--- src/rtl/shift_deser.sv ---
// shift_deser: serial-in / parallel-out deserializer.
// Collects WIDTH bits qualified by bit_valid into a word, MSB-first or
// LSB-first. Completed words go out on data_out with a valid/ready
// handshake. The sticky overrun flag records any word that was dropped.
module shift_deser #(
    parameter int WIDTH = 8,
    parameter int CNTW  = 4
) (
    input  logic             clk,
    input  logic             reset,
    input  logic             enable,
    input  logic             clear,
    input  logic             serial_in,
    input  logic             bit_valid,
    input  logic             msb_first,
    output logic [WIDTH-1:0] data_out,
    output logic             data_valid,
    input  logic             data_ready,
    output logic             overrun,
    output logic [CNTW-1:0]  bit_count,
    output logic             busy
);

    typedef enum logic {IDLE, SHIFT} state_t;

    localparam logic [CNTW-1:0] LAST_CNT = CNTW'(WIDTH - 1);

    state_t           state;
    logic             dir_q;
    logic [WIDTH-1:0] shreg;

    logic             acc;
    logic             dir_eff;
    logic             last_bit;
    logic [WIDTH-1:0] shifted;

    // A bit is taken only when enabled, valid, and not being aborted.
    assign acc = enable & bit_valid & ~clear;

    // The first bit of a word uses the live msb_first; later bits use the
    // direction latched at word start, so mid-word toggles are ignored.
    assign dir_eff = (state == IDLE) ? msb_first : dir_q;

    // The shift register is zero at word start, so one shift expression
    // covers both the first bit and every later bit.
    assign shifted = dir_eff ? {shreg[WIDTH-2:0], serial_in}
                             : {serial_in, shreg[WIDTH-1:1]};

    // The WIDTH-th accepted bit completes the word.
    assign last_bit = (state == SHIFT) && (bit_count == LAST_CNT);

    assign busy = (state == SHIFT);

    // Bit collection FSM plus registered word output, handshake and overrun.
    always_ff @(posedge clk or posedge reset) begin
        if (reset) begin
            state      <= IDLE;
            dir_q      <= 1'b0;
            shreg      <= '0;
            bit_count  <= '0;
            data_out   <= '0;
            data_valid <= 1'b0;
            overrun    <= 1'b0;
        end else begin
            // Collection side: clear aborts the partial word.
            if (clear) begin
                state     <= IDLE;
                shreg     <= '0;
                bit_count <= '0;
            end else if (acc) begin
                case (state)
                    IDLE: begin
                        dir_q     <= msb_first;
                        shreg     <= shifted;
                        bit_count <= CNTW'(1);
                        state     <= SHIFT;
                    end
                    SHIFT: begin
                        if (last_bit) begin
                            shreg     <= '0;
                            bit_count <= '0;
                            state     <= IDLE;
                        end else begin
                            shreg     <= shifted;
                            bit_count <= bit_count + CNTW'(1);
                        end
                    end
                    default: state <= IDLE;
                endcase
            end

            // Output side: a completed word loads if the slot is free or is
            // being consumed at this same edge; otherwise the word is dropped.
            if (acc && last_bit) begin
                if (!data_valid || data_ready) begin
                    data_out   <= shifted;
                    data_valid <= 1'b1;
                end else begin
                    overrun <= 1'b1;
                end
            end else if (data_valid && data_ready) begin
                data_valid <= 1'b0;
            end

            // clear never coincides with a completion, because acc is then 0.
            if (clear) begin
                overrun <= 1'b0;
            end
        end
    end

endmodule
--- config.mk ---
export PLATFORM = asap7
export DESIGN_NAME = shift_deser
export DESIGN_NICKNAME = d
export VERILOG_FILES = /design/src/rtl/shift_deser.sv
export SDC_FILE = /design/constraint.sdc
export NUM_CORES = 1
export LEC_CHECK = 0
export BUFFER_PORTS_ARGS = -buffer_cell BUFx2_ASAP7_75t_R
export CORE_MARGIN = 1
export CORE_UTILIZATION = 50
export CORNER = WC
export DETAILED_ROUTE_END_ITERATION = 7
export GPL_TIMING_DRIVEN = 0
export PLACE_DENSITY = 0.76
export SETUP_SLACK_MARGIN = 10.0
export SLEW_MARGIN = 20
export SYNTH_ARGS = -nofsm -noshare
export SYNTH_HDL_FRONTEND = slang
export SYNTH_SLANG_ARGS = --single-unit
--- constraint.sdc ---
# times in ps, capacitances in fF
create_clock -name clk -period 370 [get_ports clk]
set_input_delay 74 -clock clk [delete_from_list [all_inputs] [get_ports clk]]
set_output_delay 74 -clock clk [all_outputs]
set_load 10 [all_outputs]
==> reports/metrics.yaml, run 1 <==
status: "complete, but fails checks"
failed_checks: "negative setup slack"
slowest_delay_ps: 113
overflow: 0
crit_buf_inv: 1
hold_path.class: "input port to register"
crit_path_max_fanout: 9
setup-violations-final: 5
die_h_um: 7.95
grt_use_m4_pct: 1.98
synth.avg_cell_area_um2: 0.148
core-area_um2: 33.4
ant_nets: 0
synth_area_um2: 17.7
yosys.area.top_type_share_pct: 51.4
m4WireLength_um: 30
route.detailed.drc: 0
worst_slack_ps: -4.55
crit_path_end_kind: "register"
slew_headroom_pct: 52.3
first_iter_violations: 28
yosys-top-cells-area: "DFFASRHQNx1 51%, OAI22x1 7.4%, AOI21x1 6.6%"
p_leak_nw: 247
rows: 21
start_kind: "register"
m2_usage_pct: 14.1
die-width_um: 7.95
criticalPathCategory: "register to register"
routedLengthm2_um: 105
clock_latency_ps: 73
synth_warnings: 1
pin_count: 23
hold_buffers: 0
grt_max_degree: 25
start_util_pct: 53.0
peakVddDrop_v: 0.00320
cts_max_level: 1
period_share_pct: 101
ys_types: 20
grt_pass1_wl_um: 505
m3WireLength_um: 143
nets: 185
drv_cap: 0
critPathTopFamily: "simple AND/OR/NAND/NOR gates"
final_area_um2: 23.1
yosysTopAreaCell: "DFFASRHQNx1"
placed_area_um2: 21.5
worst_hold_slack_ps: 14.1
cpMaxStageDelayCell: "DFFASRHQNx1"
m3_usage_pct: 12.8
synth-seq-cells: 24
synthCells: 120
cts_num_sinks: 24
rsz0062_at_grt: "true"
min_period_ps: 375
cts.path.max_buffers: 2
cts_tree: "built"
final_layout_size_suffix_gt1_share_pct: 34.1
fin_cells: 218
grt_pass1_vias: 1173
cp_data_required_time_ps: 411
area_growth_pct: 30.3
vias: 1284
path_clk_slew_ps: 62
cts-root-buf: "BUFx2"
slew_viol_final: 0
cts_buffers: 3
hold_violations: 0
dp_cells: 206
first_pass_iters: 2
seq_area_frac_synth_pct: 51.4
max_freq_ghz: 2.67
gp_congestion: 0.489
vias_per_cell: 5.89
fillers: 179
worst_pin_slew_ps: 153
cp_cell_sequence: "OR3x1 -> OR5x1 -> BUFx6f -> OA21x2 -> AOI21x1"
power_density_nw_per_um2: 4370
crit_arrival_ps: 416
antennaDiodeCount: 0
groute.usage.overall_pct: 6.51
totalWireLength_um: 299
place_hpwl_um: 223
die-area_um2: 63.2
io_buffers: 21
routedWlPerCell_um: 1.37
skew_ps: 7.61
total_power_mw: 0.101
grt_busiest_layer: "M2"
## power breakdown
group | leakage [nW] | internal (mW) | switching [mW] | total, mW
Sequential | 55.2 | 0.0438 | 0.00157 | 0.0454
Combinational | 186 | 0.00970 | 0.0144 | 0.0243
Clock | 6.13 | 0.0137 | 0.0174 | 0.0311
## sequential cells by signal, indices dropped and copies added, names as in the netlist
signal and cells:
bit_count 4, busy 1, data_out 8, data_valid 1, dir_q 1, overrun 1
shreg 8
## final timing paths
kind,from,endpoint,slack (ps),cells after the start
min in group asynchronous,reset,overrun$_DFFE_PP0P_,25,2
setup / recovery,bit_count[0]$_DFFE_PP0P_,data_out[6]$_DFFE_PP0P_,-5,5
hold reg to reg,shreg[7]$_DFFE_PP0P_,shreg[7]$_DFFE_PP0P_,80,1
hold / removal,clear,overrun$_DFFE_PP0P_,14,2
setup reg to reg,bit_count[0]$_DFFE_PP0P_,data_out[6]$_DFFE_PP0P_,-5,5
max in group asynchronous,reset,shreg[5]$_DFFE_PP0P_,302,2
## kinds of logic (layout without fill, tap and decap cells)
logic type,count (synthesis),after routing,share of synthesized area [%]
other,1,24,0.247
DFF,24,24,51.4
AOI/OAI and AO/OA,44,44,27.7
buffers and inverters,24,57,7.08
and+or+nand+nor,27,27,13.6
## Yosys cell counts (all sizes together)
master and instances:
AND4 1, NOR2 5, OAI21 1, AOI21 10
OAI22 9, AO21 13, AND2 1, OR5 1
DFFASRHQN 24, OA21 9, NAND2 5, TIEHI 1
OR2 4, INV 18, AND3 8, AO32 1
AO22 1, OR3 2, BUF 6
## metal layers
layer,vias up,part of all wire [%]
M5,0,6.4
M6,0,0
M2,693,35
M4,23,10
M1,493,-
M7,-,0
M3,75,48
## cell type report
type	count	area, um^2	share of cell area, %
sequential	24	9.10	39.4
multi-input combinational	71	7.48	32.4
timing repair buffer	30	2.45	10.6
tap	42	1.22	5.31
tie	24	1.05	4.55
inverter	18	0.860	3.73
buffer	5	0.510	2.21
clock buffer	4	0.394	1.71
## layout by cell type, fill, tap and decap left out, types with 4 or more instances in the layout
cell type / synthesis / final
OR2x2: 4 / 4
DFFASRHQNx1: 24 / 24
AOI21x1: 10 / 10
OA21x2: 9 / 9
AND3x1: 8 / 8
BUFx6f: 0 / 5
TIEHIx1: 1 / 24
AO21x1: 13 / 13
BUFx2: 4 / 30
NOR2x1: 5 / 5
INVx1: 18 / 14
OAI22x1: 9 / 9
## through the flow
step                setup TNS [ps]  setup WS [ps]  utilization [%]
finish                       -17.0          -4.55             69.1
global route                 -63.8          -14.0             69.1
CTS                          -30.2          -7.26             68.5
detailed placement            -126          -17.0             64.4
global placement              -108          -14.3             64.4
floorplan                    -10.1          -1.63                -
## timing repair
action	in CTS	in global routing
resized for setup	13	6
endpoints found under the setup margin	18	14
pin swaps	2	1
setup buffers	8	1
(Power assumes the default switching activity.)
==> run 2, diff against run 1 <==
--- a/config.mk
+++ b/config.mk
@@ -7,13 +7,14 @@
 export LEC_CHECK = 0
 export BUFFER_PORTS_ARGS = -buffer_cell BUFx2_ASAP7_75t_R
 export CORE_MARGIN = 1
-export CORE_UTILIZATION = 50
+export CORE_UTILIZATION = 35
 export CORNER = WC
 export DETAILED_ROUTE_END_ITERATION = 7
 export GPL_TIMING_DRIVEN = 0
-export PLACE_DENSITY = 0.76
 export SETUP_SLACK_MARGIN = 10.0
+export SKIP_CTS_REPAIR_TIMING = 1
 export SLEW_MARGIN = 20
 export SYNTH_ARGS = -nofsm -noshare
 export SYNTH_HDL_FRONTEND = slang
 export SYNTH_SLANG_ARGS = --single-unit
+export TNS_END_PERCENT = 10
==> reports/metrics.yaml, run 2 (same netlist as run 1, synthesis figures left out) <==
status: "complete, but fails checks"
failed_checks: "negative setup slack"
crit_path_max_fanout: 9  # unchanged
drv_cap: 0  # unchanged
totalWireLength_um: 313  # +4.7%
final_common_cell: "BUFx2"
endpoint: "data_out[3]$_DFFE_PP0P_"
vias_per_cell: 5.55  # -5.8%
power_density_nw_per_um2: 4360  # -0.22%
pin_count: 23  # unchanged
route.detailed.drc: 0  # unchanged
min_period_ps: 387  # +12.3 ps
r2r_end: "data_out[3]$_DFFE_PP0P_"
cts_max_level: 1  # unchanged
hold_violations: 0  # unchanged
startpoint: "bit_count[1]$_DFFE_PP0P_"
reg2reg_slack_ps: -17  # -12 ps
grt_pass1_wl_um: 495  # -2.0%
cpMaxStageDelayCell: "DFFASRHQNx1"
fin_setup_tns_ps: -124  # -107 ps
routedWlPerCell_um: 1.40  # +2.3%
grt_pass1_vias: 1168  # -0.43%
slowest_delay_ps: 118  # +5 ps
cts-root-buf: "BUFx2"
final_layout_size_suffix_gt1_share_pct: 29.8  # -4.3 points
criticalPathCategory: "register to register"
cts_buffers: 3  # unchanged
cts.path.max_buffers: 2  # unchanged
cts_tree: "built"
worst_slack_ps: -16.9  # -12.3 ps
rr_worst_depth: 5  # unchanged
worstReg2RegStart: "bit_count[1]$_DFFE_PP0P_"
peakVddDrop_v: 0.00125  # -61%
vias: 1237  # -3.7%
dp_cells: 216  # +4.9%
hold_path.class: "input port to register"
die-width_um: 9.11  # +15%
skew_ps: 6.96  # -0.657 ps
crit_arrival_ps: 428  # +12 ps
place_hpwl_um: 235  # +5.5%
start_util_pct: 35.6  # -17 points
start_kind: "register"
cp_data_required_time_ps: 411  # about the same
overflow: 0  # unchanged
cts_num_sinks: 24  # unchanged
io_buffers: 21  # unchanged
worst_pin_slew_ps: 156  # +3.45 ps
p_leak_nw: 231  # -6.4%
gp_congestion: 0.551  # +13%
die-area_um2: 83.0  # +31%
top_regs: "data_out (8), shreg (8), bit_count (4)"
groute.usage.overall_pct: 4.72  # -1.8 points
max_freq_ghz: 2.58  # -3.2%
first_iter_violations: 14  # -50%
total_power_mw: 0.0990  # -1.7%
ant_nets: 0  # unchanged
first_pass_iters: 4  # +2
area_growth_pct: 28.3
crit_path_end_kind: "register"
rsz0062_at_grt: "true"
die_h_um: 9.11  # +15%
slew_viol_final: 0  # unchanged
path_clk_slew_ps: 58  # -3 ps
clock_latency_ps: 71  # -2 ps
antennaDiodeCount: 0  # unchanged
fin_cells: 223  # +2.3%
layout_common_cells: "27 x BUFx2, 24 x DFFASRHQNx1, 24 x TIEHIx1"
grt_max_degree: 25  # unchanged
cp_cell_sequence: "OR3x1 -> OR5x1 -> BUFx6f -> OA21x2 -> AOI21x1"
core-area_um2: 49.7  # +49%
slew_headroom_pct: 51.2  # -1.1 points
setup-violations-final: 10  # +5
rows: 26  # +24%
period_share_pct: 105  # +3.3 points
nets: 180  # -2.7%
==> run 2: cell types whose count changed in the layout (fill, tap and decap cells not counted) <==
cell,previous run,this run
BUFx2,30,27
BUFx6f,5,3
INVx1,14,16
NAND2x1,2,4
NAND2x2,3,1
BUFx3,3,2
BUFx4f,0,1
INVx2,3,2
INVx3,1,0
==> run 2: where the power goes <==
| part | internal [mW] | switching, mW |
|---|---|---|
| clock network | 0.0137 | 0.0169 |
| registers | 0.0438 | 0.00165 |
| logic | 0.00885 | 0.0139 |
| total | 0.0663 | 0.0325 |
==> run 2: area by class of cell <==
| type | count | area [um^2] |
|---|---|---|
| Fill cell | 279 | 26.9 |
| Sequential cell | 24 | 9.10 |
| Multi-Input combinational cell | 71 | 7.36 |
| Timing Repair Buffer | 24 | 1.90 |
| Tap cell | 52 | 1.52 |
| Tie cell | 24 | 1.05 |
| Inverter | 18 | 0.816 |
| Buffer | 6 | 0.583 |
| Clock buffer | 4 | 0.394 |
==> run 2: per-layer routing <==
layer / global-route usage, % / wire length (um) / up-vias
M7: 0 / 0 / -
M6: 0 / 0 / 0
M5: 2.20 / 14 / 0
M4: 1.13 / 26 / 17
M3: 9.72 / 159 / 62
M2: 9.92 / 113 / 675
M1: - / - / 483
==> run 2: worst min path at each step <==
stage                               startpoint                    to  slack (ps)  cells after the start
after floorplan           shreg[7]$_DFFE_PP0P_  shreg[7]$_DFFE_PP0P_          79                      1
after global placement    shreg[7]$_DFFE_PP0P_  shreg[7]$_DFFE_PP0P_          82                      1
after detailed placement  shreg[0]$_DFFE_PP0P_  shreg[0]$_DFFE_PP0P_          83                      1
after CTS                                clear   overrun$_DFFE_PP0P_          15                      2
after global routing                     clear   overrun$_DFFE_PP0P_          10                      2
final                                    clear   overrun$_DFFE_PP0P_          17                      2
==> run 2: per-stage QoR <==
| stage | instance area, um^2 | worst slack (ps) | hold WS (ps) | util (%) |
|---|---|---|---|---|
| finish | 22.7 | -16.9 | 16.8 | 45.7 |
| global route | 22.7 | -28.2 | 10.0 | 45.7 |
| CTS | 22.2 | -30.6 | 14.9 | 44.7 |
| detailed placement | 21.8 | -21.5 | 83.0 | 43.9 |
| global placement | 21.8 | -15.6 | 81.5 | 43.8 |
| floorplan | 18.7 | -1.63 | 78.7 | - |
==> run 2: critical path, delay by kind of cell (launching register included) <==
kind | cells | cell delay (ps)
AO/OA/AOI/OAI | 2 | 58
buffers and inverters | 1 | 40
flip-flops | 1 | 118
AND/OR/NAND/NOR | 2 | 139
==> run 3, diff against run 2 <==
--- a/config.mk
+++ b/config.mk
@@ -5,11 +5,13 @@
 export SDC_FILE = /design/constraint.sdc
 export NUM_CORES = 1
 export LEC_CHECK = 0
+export ABC_AREA = 1
 export BUFFER_PORTS_ARGS = -buffer_cell BUFx2_ASAP7_75t_R
 export CORE_MARGIN = 1
 export CORE_UTILIZATION = 35
 export CORNER = WC
 export DETAILED_ROUTE_END_ITERATION = 7
+export GPL_ROUTABILITY_DRIVEN = 0
 export GPL_TIMING_DRIVEN = 0
 export SETUP_SLACK_MARGIN = 10.0
 export SKIP_CTS_REPAIR_TIMING = 1
==> reports/metrics.yaml, run 3 <==
status: "completed"
overflow: 0  # unchanged
rsz0062_at_grt: "false"
die-area_um2: 89.6  # +7.9%
path_clk_slew_ps: 61  # +2 ps
yosysTopAreaCell: "DFFASRHQNx1"
final_common_cell: "OAI21x1"
place_hpwl_um: 258  # +9.9%
peakVddDrop_v: 0.00130  # +4.0%
top_regs: "data_out (8), shreg (8), bit_count (4)"
vias_per_cell: 5.22  # -5.9%
hold_violations: 0  # unchanged
cts.path.max_buffers: 2  # unchanged
grt_max_degree: 25  # unchanged
crit_path_end_kind: "register"
cts-root-buf: "BUFx2"
p_leak_nw: 249  # +7.9%
slew_headroom_pct: 51.2  # about the same
synth_commonest_cells: "33 x OAI21x1, 27 x INVx1, 24 x DFFASRHQNx1"
worstReg2RegStart: "busy$_DFFE_PP0P_"
synth_warnings: 1  # unchanged
nets: 193  # +7.2%
synth_async_sr_flop_share_pct: 100  # unchanged
vias: 1242  # +0.40%
worst_pin_slew_ps: 156  # -0.145 ps
synth-seq-cells: 24  # unchanged
drv_cap: 0  # unchanged
dp_cells: 232  # +7.4%
hold_path.class: "input port to register"
place_ws_ps: 29.1  # +50.6 ps
seq_area_frac_synth_pct: 46.6  # -4.8 points
route.detailed.drc: 0  # unchanged
groute.usage.overall_pct: 4.82  # +0.096 points
final_layout_size_suffix_gt1_share_pct: 26.6  # -3.2 points
core-area_um2: 53.9  # +8.6%
routedWlPerCell_um: 1.32  # -6.0%
totalWireLength_um: 314  # +0.32%
yosys-top-cells-area: "DFFASRHQNx1 47%, OAI21x1 20%, NAND2x1 7.6%"
setup-violations-final: 0  # -10
start_util_pct: 36.2  # +0.53 points
die_h_um: 9.47  # +3.9%
crit_path_max_fanout: 10  # +1
yosys.area.top_type_share_pct: 46.6  # -4.8 points
slew_viol_final: 0  # unchanged
cp_data_required_time_ps: 417  # +6 ps
die-width_um: 9.47  # +3.9%
crit_arrival_ps: 393  # -35 ps
fin_cells: 238  # +6.7%
worst_slack_ps: 24.2  # +41.1 ps
startpoint: "busy$_DFFE_PP0P_"
layout_common_cells: "33 x OAI21x1, 24 x DFFASRHQNx1, 24 x TIEHIx1"
cts_num_sinks: 24  # unchanged
max_freq_ghz: 2.89  # +12%
synthCells: 133  # +11%
synth_area_um2: 19.5  # +10%
first_iter_violations: 9  # -5
fillers: 300  # +7.5%
area_growth_pct: 25.7
ant_nets: 0  # unchanged
synth.avg_cell_area_um2: 0.147  # -0.56%
synth_most_common_cell: "OAI21x1"
cts_tree: "built"
period_share_pct: 93.5  # -11 points
grt_pass1_wl_um: 545  # +10%
placed_area_um2: 23.8  # +9.4%
cts_buffers: 3  # unchanged
criticalPathCategory: "register to register"
power_density_nw_per_um2: 3760  # -14%
fin_util_pct: 45.5  # -0.27 points
io_buffers: 22  # +4.8%
grt_pass1_vias: 1218  # +4.3%
pin_count: 23  # unchanged
final_area_um2: 24.5  # +8.0%
min_period_ps: 346  # -41.1 ps
synth_ff_type: "DFFASRHQNx1"
rows: 27  # +3.8%
start_kind: "register"
total_power_mw: 0.0921  # -7.0%
first_pass_iters: 2  # -2
skew_ps: 9.49  # +2.53 ps
ys_types: 24  # +20%
clock_latency_ps: 74  # +4 ps
cts_max_level: 1  # unchanged
hold_path.startpoint: "clear"
antennaDiodeCount: 0  # unchanged
## run 3: cell types whose count changed in the layout (fill, tap and decap cells not counted), moves of 3 or more
cell     delta
INVx1       +7
AND3x1      -8
NAND2x1    +13
OAI21x1    +32
OA21x2      -8
BUFx2       -6
OAI22x1     -8
AO21x1      -7
INVx2       +3
OR2x2       -3
AOI21x1     -9
## run 3: stage by stage
stage | hold WS (ps) | setup TNS, ps
after floorplan | 63.6 | 0
after detailed placement | 84.3 | 0
after global placement | 84.1 | 0
final | 16.3 | 0
after CTS | 11.9 | -22.2
after global routing | 10.1 | 0
## run 3: metal layers
metal	vias up	global-route usage, %	wire (um)
M1	490	-	-
M2	690	10.4	122
M3	43	9.52	155
M4	19	0.833	17
M5	0	2.80	18
M6	0	0	0
M7	-	0	0
## run 3: final timing paths
path | end | slack [ps] | depth (start not counted)
max | shreg[3]$_DFFE_PP0P_ | 24 | 7
max reg2reg | shreg[3]$_DFFE_PP0P_ | 24 | 7
min in group asynchronous | data_out[0]$_DFFE_PP0P_ | 25 | 2
min reg2reg | overrun$_DFFE_PP0P_ | 83 | 1
max in group asynchronous | shreg[0]$_DFFE_PP0P_ | 301 | 2
min | overrun$_DFFE_PP0P_ | 16 | 2
## run 3: layout make-up
type,instances,area (um^2),area share [%]
Sequential cell,24,9.10,37.1
Multi-Input combinational cell,77,8.76,35.7
Timing Repair Buffer,24,1.95,7.97
Tap cell,54,1.57,6.42
Inverter,28,1.30,5.29
Tie cell,24,1.05,4.28
Buffer,3,0.496,2.02
Clock buffer,3,0.219,0.892
Clock inverter,1,0.0729,0.297
## run 3: critical path: stages, from the launching register on
cell	delay, ps
DFFASRHQNx1	105
BUFx6f	40
NAND2x1	31
NAND2x2	36
BUFx12f	41
NAND2x2	17
OAI21x1	27
OAI21x1	22
## run 3: cells by family (layout without fill, tap and decap cells)
family	after synthesis	in the layout	share of synthesized area, %
compound gates	43	43	25.0
buf+inv	31	59	8.89
flops	24	24	46.6
other cells	1	24	0.224
simple gates	34	34	19.3
## run 3: power by group
group	switching, mW	internal, mW
Clock	0.0183	0.00755
Sequential	0.00152	0.0376
Combinational	0.0175	0.00932
